<file path="config.mk">
export PLATFORM = ihp-sg13g2
export DESIGN_NAME = alu_exec_ctrl
export DESIGN_NICKNAME = d
export VERILOG_FILES = /design/src/rtl/alu_exec_ctrl.sv
export SDC_FILE = /design/constraint.sdc
export NUM_CORES = 1
export LEC_CHECK = 0
export BUFFER_PORTS_ARGS = -buffer_cell sg13g2_buf_4
export CAP_MARGIN = 20
export CORE_MARGIN = 20
export CORE_UTILIZATION = 30
export CTS_CLUSTER_DIAMETER = 50
export DETAILED_ROUTE_END_ITERATION = 8
export PLACE_DENSITY = 0.61
export SYNTH_ARGS = -nofsm -noshare
export SYNTH_HDL_FRONTEND = slang
export SYNTH_SLANG_ARGS = --single-unit
</file>
<file path="constraint.sdc">
create_clock -name clk -period 1.2 [get_ports clk]
set_input_delay 0.12 -clock clk [delete_from_list [all_inputs] [get_ports clk]]
set_output_delay 0.12 -clock clk [all_outputs]
set_load 0.01 [all_outputs]
</file>
<file path="src/rtl/alu_exec_ctrl.sv">
// Execute-stage sequencer around the combinational SimpleRISC ALU: operand registers, latency count, capture, flags.
// Optional feature macro ALU_EXEC_DIVZERO_EN: div/mod by zero yields all-ones result and asserts div_zero.
module alu_exec_ctrl #(
  parameter int DATA_W     = 32,
  parameter int RD_W       = 4,
  parameter int MULDIV_LAT = 4
) (
  input  logic              clk,
  input  logic              reset,
  input  logic              in_valid,
  output logic              in_ready,
  input  logic [4:0]        in_op,
  input  logic [DATA_W-1:0] in_a,
  input  logic [DATA_W-1:0] in_b,
  input  logic [RD_W-1:0]   in_rd,
  output logic [DATA_W-1:0] alu_a,
  output logic [DATA_W-1:0] alu_b,
  output logic [4:0]        alu_sig,
  input  logic [DATA_W-1:0] alu_result,
  input  logic [1:0]        alu_flags,
  output logic              out_valid,
  input  logic              out_ready,
  output logic [DATA_W-1:0] out_result,
  output logic [RD_W-1:0]   out_rd,
  output logic              out_wb_en,
  output logic [1:0]        out_mem,
  output logic [1:0]        flags_q,
  output logic              illegal_op,
  output logic              div_zero
);

  localparam logic [4:0] OP_MUL = 5'd2;
  localparam logic [4:0] OP_DIV = 5'd3;
  localparam logic [4:0] OP_MOD = 5'd4;
  localparam logic [4:0] OP_CMP = 5'd5;
  localparam logic [4:0] OP_NOP = 5'd13;
  localparam logic [4:0] OP_LD  = 5'd14;
  localparam logic [4:0] OP_ST  = 5'd15;
  localparam logic [3:0] LAT_MD = 4'(MULDIV_LAT);

  typedef enum logic [1:0] {
    S_IDLE = 2'd0,
    S_EXEC = 2'd1,
    S_DONE = 2'd2
  } state_t;

  state_t              r_state;
  state_t              w_state_nxt;
  logic                w_accept;
  logic                w_capture;
  logic                w_div_zero;
  logic [3:0]          r_cnt;
  logic [4:0]          r_op;
  logic [RD_W-1:0]     r_rd;
  logic [DATA_W-1:0]   r_alu_a;
  logic [DATA_W-1:0]   r_alu_b;
  logic [4:0]          r_alu_sig;
  logic                r_out_valid;
  logic [DATA_W-1:0]   r_out_result;
  logic [RD_W-1:0]     r_out_rd;
  logic                r_out_wb_en;
  logic [1:0]          r_out_mem;
  logic [1:0]          r_flags;
  logic                r_illegal;
  logic                r_div_zero;

  function automatic logic [3:0] f_lat(input logic [4:0] op);
    if (op == OP_MUL || op == OP_DIV || op == OP_MOD) begin
      return LAT_MD;
    end else begin
      return 4'd1;
    end
  endfunction

  // Ops that write a GPR: arithmetic/logic group, excluding cmp, nop, ld, st and illegal codes
  function automatic logic f_wb(input logic [4:0] op);
    return (op <= OP_MOD) || ((op > OP_CMP) && (op < OP_NOP));
  endfunction

  function automatic logic [1:0] f_mem(input logic [4:0] op);
    case (op)
      OP_LD:   return 2'b10;
      OP_ST:   return 2'b01;
      default: return 2'b00;
    endcase
  endfunction

`ifdef ALU_EXEC_DIVZERO_EN
  assign w_div_zero = ((r_op == OP_DIV) || (r_op == OP_MOD)) && (r_alu_b == {DATA_W{1'b0}});
`else
  assign w_div_zero = 1'b0;
`endif

  // State register
  always_ff @(posedge clk) begin
    if (reset) begin
      r_state <= S_IDLE;
    end else begin
      r_state <= w_state_nxt;
    end
  end

  // Next-state, handshake and capture strobes
  always_comb begin
    w_state_nxt = r_state;
    in_ready    = 1'b0;
    w_accept    = 1'b0;
    w_capture   = 1'b0;
    case (r_state)
      S_IDLE: begin
        in_ready = 1'b1;
        if (in_valid) begin
          w_accept    = 1'b1;
          w_state_nxt = S_EXEC;
        end else begin
          w_state_nxt = S_IDLE;
        end
      end
      S_EXEC: begin
        if (r_cnt == 4'd1) begin
          w_capture   = 1'b1;
          w_state_nxt = S_DONE;
        end else begin
          w_state_nxt = S_EXEC;
        end
      end
      S_DONE: begin
        in_ready = out_ready;
        if (out_ready) begin
          if (in_valid) begin
            w_accept    = 1'b1;
            w_state_nxt = S_EXEC;
          end else begin
            w_state_nxt = S_IDLE;
          end
        end else begin
          w_state_nxt = S_DONE;
        end
      end
      default: begin
        w_state_nxt = S_IDLE;
      end
    endcase
  end

  // Operand latch, latency counter, result capture and architectural flags
  always_ff @(posedge clk) begin
    if (reset) begin
      r_cnt        <= 4'd0;
      r_op         <= OP_NOP;
      r_rd         <= {RD_W{1'b0}};
      r_alu_a      <= {DATA_W{1'b0}};
      r_alu_b      <= {DATA_W{1'b0}};
      r_alu_sig    <= OP_NOP;
      r_out_valid  <= 1'b0;
      r_out_result <= {DATA_W{1'b0}};
      r_out_rd     <= {RD_W{1'b0}};
      r_out_wb_en  <= 1'b0;
      r_out_mem    <= 2'b00;
      r_flags      <= 2'b00;
      r_illegal    <= 1'b0;
      r_div_zero   <= 1'b0;
    end else begin
      if (w_accept) begin
        r_alu_a   <= in_a;
        r_alu_b   <= in_b;
        r_alu_sig <= in_op[4] ? OP_NOP : in_op;
        r_op      <= in_op;
        r_rd      <= in_rd;
        r_cnt     <= f_lat(in_op);
      end else if (r_state == S_EXEC) begin
        r_cnt <= r_cnt - 4'd1;
      end else begin
        r_cnt <= r_cnt;
      end

      if (w_capture) begin
        r_out_valid <= 1'b1;
        r_out_rd    <= r_rd;
        r_out_mem   <= f_mem(r_op);
        r_illegal   <= r_op[4];
        r_div_zero  <= w_div_zero;
        r_out_wb_en <= f_wb(r_op);
        if (r_op[4]) begin
          r_out_result <= {DATA_W{1'b0}};
        end else if (w_div_zero) begin
          r_out_result <= {DATA_W{1'b1}};
        end else begin
          r_out_result <= alu_result;
        end
        if (r_op == OP_CMP) begin
          r_flags <= alu_flags;
        end else begin
          r_flags <= r_flags;
        end
      end else if ((r_state == S_DONE) && out_ready) begin
        // Status pulses are qualified by out_valid, so drop them with it
        r_out_valid <= 1'b0;
        r_illegal   <= 1'b0;
        r_div_zero  <= 1'b0;
      end else begin
        r_out_valid <= r_out_valid;
      end
    end
  end

  assign alu_a      = r_alu_a;
  assign alu_b      = r_alu_b;
  assign alu_sig    = r_alu_sig;
  assign out_valid  = r_out_valid;
  assign out_result = r_out_result;
  assign out_rd     = r_out_rd;
  assign out_wb_en  = r_out_wb_en;
  assign out_mem    = r_out_mem;
  assign flags_q    = r_flags;
  assign illegal_op = r_illegal;
  assign div_zero   = r_div_zero;

endmodule

</file>
==> impl_metrics.ini, run 1 <==
[min_path]
min_path_type = input port to register
hp-start = alu_flags[1]
min_path_cells = 3
hold_end = flags_q[1]

[cts]
htreeDepth = 5
clk_latency_ps = 370
cts_buffer_depth = 3
cts_setup_buffers = 0
cts_tree = built
clock-sinks = 126
cts_root_buf = buf_8
cts_made_buffers = 49
clk_pin_slew_ps = 20

[critical_path]
rrSetupSlack_ps = 110
crit_buf_inv = 2
max_stage_delay_ps = 200
timing.rr.start = r_state[1]
critPathTopFamily = simple AND/OR/NAND/NOR gates
critPathSlowestCell = dfrbpq_1
crit_fanout = 8
cp-end-kind = register
r2r.worst_path.cells = 6
cp.arrival_ps = 1330
timing_worst_setup_path_type = register to register
timing.rr.end = out_result[7]
worst_setup_path_start_kind = register
required_ps = 1440
worstPathCellList = nand2b_2, or3_1, buf_2, buf_1, nand2_1, a21oi_1

[status]
outcome = finished, violations left
violations = max-fanout violations

[power_and_ir_drop]
ir_worst_vdd_v = 0.0644
swShare_pct = 17.2
power-per-cell-area_nw_per_um2 = 725
cell_internal_pwr_w = 0.0106
p_switching_w = 0.00220
comb_power_share_pct = 9.8
finalPower_w = 0.0128
p_leak_nw = 1100
p_clk_share_pct = 43.1
p_seq_share_pct = 47.1

[sta]
fin_crit_sh_pct = 91.2
hold_viol_final = 0
max_freq_ghz = 0.914
fanout_violations = 1
max-slew-margin-rel_pct = 92.2
fin_crit_ps = 1090
setup_violations = 0
worstMarginPinSlew_ps = 195
clock_skew_ps = 3.84
fin_setup_tns_ps = 0
slew_viol_final = 0
rsz0062_at_grt = false

[grt]
grt_pass1_vias = 5963
grt_pass1_wl_microns = 41900
grt_max_degree = 17
gr-usage-all-layers_pct = 7.36
antenna_found_initial = 0
grt_overflow_total = 0

[logic_synthesis]
ys_seq_area_share_pct = 61.0
synthTopCellsByArea = dfrbpq_1, nand2_1, a21oi_1
synth.distinct_cells = 30
ys_ff_latch = 126
syn_inst = 579
yosys.area.top_type_share_pct = 61.0
syn_area_per_cell_sq_um = 17.5
syn-cell-area_sq_um = 10100
yosysTopAreaCell = dfrbpq_1
yosysWarnings = 1

[floorplan]
start_util_pct = 31.1
die_area_sq_um = 50000
tap_cells = 0
fp.dieW_microns = 224
rows = 47
io_pins = 225
die_h_microns = 224
core_area_sq_um = 32600

[finish]
final_common_cell = buf_4
fillCellCount = 1730
nets = 1223
diodes = 0
area_delta_synth_final_pct = 74.7
layout_common_cells = buf_4, nand2_1, dfrbpq_1, tiehi, a21oi_1
drive_gt1_share_pct = 26.9

[placed_design]
routabilityCongestion = 0.593
dp_hpwl_microns = 20700
io_buffer_count = 222

[route]
ant_nets = 0
wl_microns = 27500
drtPass1Iterations = 4
vias_per_cell = 4.85
drc = 0
wl_per_cell_microns = 24.7
route.vias.total = 5398
dr.first_iter.drc_count = 201

[job]
maxCapViolations = 0
-- how the worst max path moves through the flow --
stage	startpoint	endpoint	slack, ps	depth (start not counted)
6_report	r_state[1]	out_result[7]	110	6
5_1_grt	r_cnt[1]	out_result[20]	8	6
4_1_cts	r_state[0]	alu_sig[0]	30	6
3_5_place_dp	r_state[0]	alu_b[3]	60	6
3_3_place_gp	r_state[0]	alu_sig[2]	30	6
2_1_floorplan	r_cnt[1]	flags_q[0]	150	6
-- Yosys cell counts, drive strengths merged --
cell	number
or3	1
nor2b	6
nand2b	5
a221oi	1
nand3	39
or2	2
tiehi	1
a21o	1
a21oi	115
nor2	8
xnor2	3
dfrbpq	126
inv	4
nor4	1
nand2	195
nor3	6
a22oi	1
o21ai	4
and4	2
nand3b	2
buf	48
tielo	1
mux2	5
and2	2
-- layer usage --
layer / share of wire (%) / routed length, microns / track usage [%] / vias up
Metal5: 0 / 0 / 0 / -
Metal4: 0.17 / 46 / 0 / 0
Metal3: 50 / 13800 / 13.1 / 22
Metal2: 50 / 13600 / 16.7 / 2420
Metal1: - / - / - / 2956
-- registers in the layout (all words and copies together), names as in the netlist --
| signal | count |
|---|---|
| r_rd | 4 |
| out_valid | 1 |
| out_result | 32 |
| out_wb_en | 1 |
| flags_q | 2 |
| alu_sig | 4 |
| illegal_op | 1 |
| r_state | 2 |
| out_rd | 4 |
| out_mem | 2 |
| r_op | 5 |
| r_cnt | 4 |
| alu_b | 32 |
| alu_a | 32 |
-- cells by family (layout without fill, tap and decap cells) --
family	after synthesis	count (layout)	share of synthesized area [%]
AND/OR/NAND/NOR	269	269	21.0
flip-flops	126	126	61.0
AO/OA/AOI/OAI	122	122	11.0
buffers and inverters	52	459	5.51
multiplexers	5	5	0.897
XOR/XNOR	3	3	0.430
other	2	128	0.143
-- through the flow --
step	util (%)	std cells	hold WS (ps)	instance area (sq um)	setup slack (ps)
floorplan	-	705	226	11000	153
global placement	44.3	955	280	14400	26.5
detailed placement	44.3	955	286	14400	55.8
CTS	54.2	1112	2.57	17700	33.2
global route	54.2	1112	6.86	17700	8.19
finish	54.2	1112	18.9	17700	106
-- worst min-delay path: stages --
cell	delay [ps]
buf_4	60
nor2b_1	70
mux2_1	100
-- timing repair --
item,CTS,global route
hold buffers,106,0
setup endpoints to repair,0,22
resized for setup,0,5
hold endpoints to repair,107,0
-- final cells by class --
type / instances / area [sq um] / share of cell area (%)
repair buffers: 404 / 5650 / 32.0
multi-input cells: 399 / 3370 / 19.1
flip-flops and latches: 126 / 6170 / 34.9
inverters: 4 / 27.2 / 0.154
clock buffers: 49 / 1500 / 8.51
clock inverters: 2 / 10.9 / 0.0616
tie cells: 128 / 929 / 5.26
-- power by group through the flow --
stage / logic (W) / clock network, W / registers, W
final: 0.00125 / 0.00553 / 0.00603
after global routing: 0.00137 / 0.00584 / 0.00605
after CTS: 0.00125 / 0.00562 / 0.00603
after detailed placement: 0.00102 / 0 / 0.00607
after global placement: 0.00102 / 0 / 0.00607
after floorplan: 0.000423 / 0 / 0.00608
Power figures use the tool's default switching activity.
==> run 2, diff against run 1 <==
- CORE_UTILIZATION: 30 -> 50
- PLACE_DENSITY: 0.61 -> 0.89
==> impl_metrics.ini, run 2 (synthesis gave the netlist of run 1 again) <==
[route]
wl_metal3_microns = 16900
vias_per_cell = 6.49
route.vias.total = 7250
dr.first_iter.drc_count = 964
wl_metal2_microns = 20700
top_layer = Metal5
drc = 0
ant_nets = 0
drtPass1Iterations = 5
wl_per_cell_microns = 39.2
wl_metal4_microns = 6050
wl_microns = 43800

[sta]
fanout_violations = 1
max-slew-margin-rel_pct = 89.7
fin_setup_tns_ps = -316
worstMarginPinSlew_ps = 259
slew_viol_final = 0
hold_ws_ps = 63.7
clock_skew_ps = 7.00
max_freq_ghz = 0.792
setup_violations = 8
hold_viol_final = 0
setup_slack_ps = -62.6
fin_crit_ps = 1260
fin_crit_sh_pct = 105

[critical_path]
worstPathCellList = nand2b_1, nand2_2, buf_2, buf_1, nand2_1, a21oi_1
required_ps = 1420
worst_setup_path_start_kind = register
timing_worst_setup_path_type = register to register
cp.arrival_ps = 1480
crit_fanout = 8
critPathSlowestCell = dfrbpq_2
cp-end-kind = register
rrSetupSlack_ps = -60
max_stage_delay_ps = 220
r2r.worst_path.cells = 6

[status]
violations = max-fanout violations, negative setup slack
outcome = finished, violations left

[min_path]
min_path_cells = 3
min_path_type = input port to register

[finish]
final_util_pct = 91.9
nets = 1228
area_delta_synth_final_pct = 75.1
diodes = 0
final_common_cell = buf_4
drive_gt1_share_pct = 27.8
layout_common_cells = buf_4, nand2_1, tiehi

[floorplan]
rows = 36
die_h_microns = 182
core_area_sq_um = 19300
fp.dieW_microns = 182
tap_cells = 0
start_util_pct = 52.5
io_pins = 225
die_area_sq_um = 33200

[power_and_ir_drop]
p_seq_share_pct = 45.8
ir_worst_vdd_v = 0.0174
p_clk_share_pct = 43.3
swShare_pct = 19.9
comb_power_share_pct = 10.9
cell_internal_pwr_w = 0.0106
p_leak_nw = 330
p_switching_w = 0.00264
power-per-cell-area_nw_per_um2 = 749

[placed_design]
dp_hpwl_microns = 21200
post-place-ws_ps = -64.6
io_buffer_count = 222
routabilityCongestion = 0.605

[job]
maxCapViolations = 0

[grt]
grt_pass1_wl_microns = 56700
grt_overflow_total = 0
antenna_found_initial = 0
grt_max_degree = 17
gr-usage-all-layers_pct = 15.6
grt_pass1_vias = 6699

[cts]
cts_root_buf = buf_8
cts_buffer_depth = 3
htreeDepth = 5
clock-sinks = 126
cts_made_buffers = 49
clk_latency_ps = 370
clk_pin_slew_ps = 30
cts_tree = built
[run 2: changes by cell type in the layout (fill, tap and decap cells not counted), sizes merged]
| cell | previous run | this run |
|---|---|---|
| buf | 347 | 352 |
[run 2: per-stage QoR]
step	power, W	cell area, sq um	instances
finish	0.0133	17700	1117
global route	0.0135	17700	1117
CTS	0.0128	17600	1109
detailed placement	0.00707	14300	953
global placement	0.00703	14300	950
floorplan	0.00651	11000	705
[run 2: final timing paths]
check,start,end
hold reg to reg,out_result[31],out_result[31]
setup / recovery,r_state[1],alu_a[7]
setup reg to reg,r_state[1],alu_a[7]
hold / removal,alu_flags[0],flags_q[0]
[run 2: cell type report]
type,count,area (sq um)
Sequential cell,126,6180
Timing Repair Buffer,409,5660
Multi-Input combinational cell,399,3410
Fill cell,383,1560
Clock buffer,49,1500
Tie cell,128,929
Inverter,4,27.2
Clock inverter,2,10.9
[run 2: what timing repair did]
item	CTS	global route
pin swaps	1	4
setup endpoints to repair	15	91
gates resized for setup	3	22
hold buffers	105	1
setup buffers	0	7
endpoints found under the hold margin	107	1
[run 2: power groups by stage]
| stage | Clock (W) | Combinational [W] | Sequential (W) |
|---|---|---|---|
| 2_1_floorplan | 0 | 0.000423 | 0.00608 |
| 3_3_place_gp | 0 | 0.000970 | 0.00606 |
| 3_5_place_dp | 0 | 0.000993 | 0.00607 |
| 4_1_cts | 0.00555 | 0.00124 | 0.00603 |
| 5_1_grt | 0.00590 | 0.00152 | 0.00607 |
| 6_report | 0.00574 | 0.00145 | 0.00607 |
[run 2: worst max-delay path: cells and delay by family, from the launching register on]
kind	cells	cell delay (ps)
buffers and inverters	2	380
and+or+nand+nor	3	370
DFF	1	220
AOI/OAI and AO/OA	1	140
[run 2: per-layer routing]
layer	vias to the layer above	GRT usage, %
Metal1	2972	-
Metal2	3539	42.3
Metal3	721	21.2
Metal4	18	1.75
Metal5	-	0
==> run 3, diff against run 2 <==
- CORE_UTILIZATION: 50 -> 41
- PLACE_DENSITY: 0.89 -> 0.69
==> impl_metrics.ini, run 3 (synthesis gave the netlist of run 1 again) <==
[status]
outcome = finished, violations left
violations = max-fanout violations

[sta]
max_freq_ghz = 0.896
fanout_violations = 1
worstMarginPinSlew_ps = 207
fin_setup_tns_ps = 0
clock_skew_ps = 11.7
fin_crit_sh_pct = 93.1
hold_viol_final = 0
fin_crit_ps = 1120
slew_viol_final = 0
max-slew-margin-rel_pct = 91.7
setup_violations = 0
hold_ws_ps = 20.0

[route]
ant_nets = 0
vias_per_cell = 5.02
wl_metal2_microns = 15600
drc = 0
drtPass1Iterations = 4
route.vias.total = 5585
wl_metal3_microns = 12400
wl_microns = 28500
wl_metal4_microns = 459
wl_per_cell_microns = 25.6
dr.first_iter.drc_count = 262

[critical_path]
worstPathCellList = or2_1, nor3_2, buf_4, buf_4, nand3_1, a21oi_1
required_ps = 1430
crit_fanout = 8
cp.arrival_ps = 1340
timing.rr.end = out_result[3]
critPathSlowestCell = dfrbpq_1
cp-end-kind = register
timing_worst_setup_path_type = register to register
critPathTopFamily = simple AND/OR/NAND/NOR gates
crit_buf_inv = 2
max_stage_delay_ps = 190
worst_setup_path_start_kind = register
rrSetupSlack_ps = 80
timing.rr.start = r_cnt[1]
r2r.worst_path.cells = 6
timing.critical_path.mode_cell = buf_4
cp-startpoint = r_cnt[1]

[grt]
gr-usage-all-layers_pct = 9.85
grt_overflow_total = 0
grt_pass1_wl_microns = 43500
grt_pass1_vias = 6115
grt_max_degree = 17
antenna_found_initial = 0

[cts]
cts_buffer_depth = 3
htreeDepth = 5
clk_latency_ps = 370
cts_tree = built
cts_setup_buffers = 0
cts_root_buf = buf_8
clock-sinks = 126
cts_made_buffers = 49
clk_pin_slew_ps = 20

[floorplan]
start_util_pct = 42.8
die_h_microns = 197
fp.dieW_microns = 197
tap_cells = 0
io_pins = 225
die_area_sq_um = 38800
rows = 40
core_area_sq_um = 23700

[finish]
nets = 1224
fillCellCount = 948
layout_common_cells = buf_4, nand2_1, dfrbpq_1, tiehi, a21oi_1
area_delta_synth_final_pct = 74.2
final_util_pct = 74.5
drive_gt1_share_pct = 26.8
final_common_cell = buf_4
diodes = 0

[min_path]
hold_end = flags_q[0]
min_path_cells = 3
hp-start = alu_flags[0]
min_path_type = input port to register

[placed_design]
io_buffer_count = 222
dp_hpwl_microns = 20500
routabilityCongestion = 0.613

[power_and_ir_drop]
ir_worst_vdd_v = 0.0219
p_leak_nw = 566
power-per-cell-area_nw_per_um2 = 726

[job]
maxCapViolations = 0
==> run 3: cell count changes in the layout (fill, tap and decap cells not counted), sizes merged <==
cell and change:
buf -4
==> run 3: tightest hold or removal path: stages <==
cell and delay (ps):
buf_4 60, nor2b_1 70, mux2_1 100
==> run 3: timing repair <==
action,4_1_cts,5_1_grt
resized for setup,1,8
endpoints found under the setup margin,1,30
endpoints found under the hold margin,106,0
hold buffers,106,0
==> run 3: metrics by stage <==
step                cell area (sq um)  setup slack, ps  total power [W]  instances
CTS                             17600             8.09           0.0128       1113
global route                    17600            -3.50           0.0132       1113
finish                          17600             83.4           0.0128       1113
global placement                14300              122          0.00704        955
floorplan                       11000              153          0.00651        705
detailed placement              14300             46.9          0.00706        956
==> run 3: worst max path at each step <==
stage	endpoint	slack, ps	depth (start not counted)
5_1_grt	alu_a[15]	-3	7
2_1_floorplan	flags_q[0]	150	6
4_1_cts	out_result[15]	8	6
6_report	out_result[3]	80	6
3_5_place_dp	out_result[2]	50	6
3_3_place_gp	out_result[21]	120	6
==> run 3: layout make-up <==
cell class                 instances  area, sq um  area share (%)
tie                              128          929            5.27
sequential                       126         6170            35.0
clock inverter                     2         10.9          0.0618
clock buffer                      49         1500            8.54
timing repair buffer             405         5600            31.8
multi-input combinational        399         3380            19.2
inverter                           4         27.2           0.154
==> run 3: report_power, final <==
group,internal (W),switching (W)
combinational,0.000704,0.000542
sequential,0.00595,0.0000897
clock,0.00395,0.00157
==> run 3: per-layer routing <==
layer   GRT usage, %  share of wire (%)
Metal5             0                  0
Metal3          15.0                 44
Metal2          25.5                 55
Metal4        0.0799                1.6
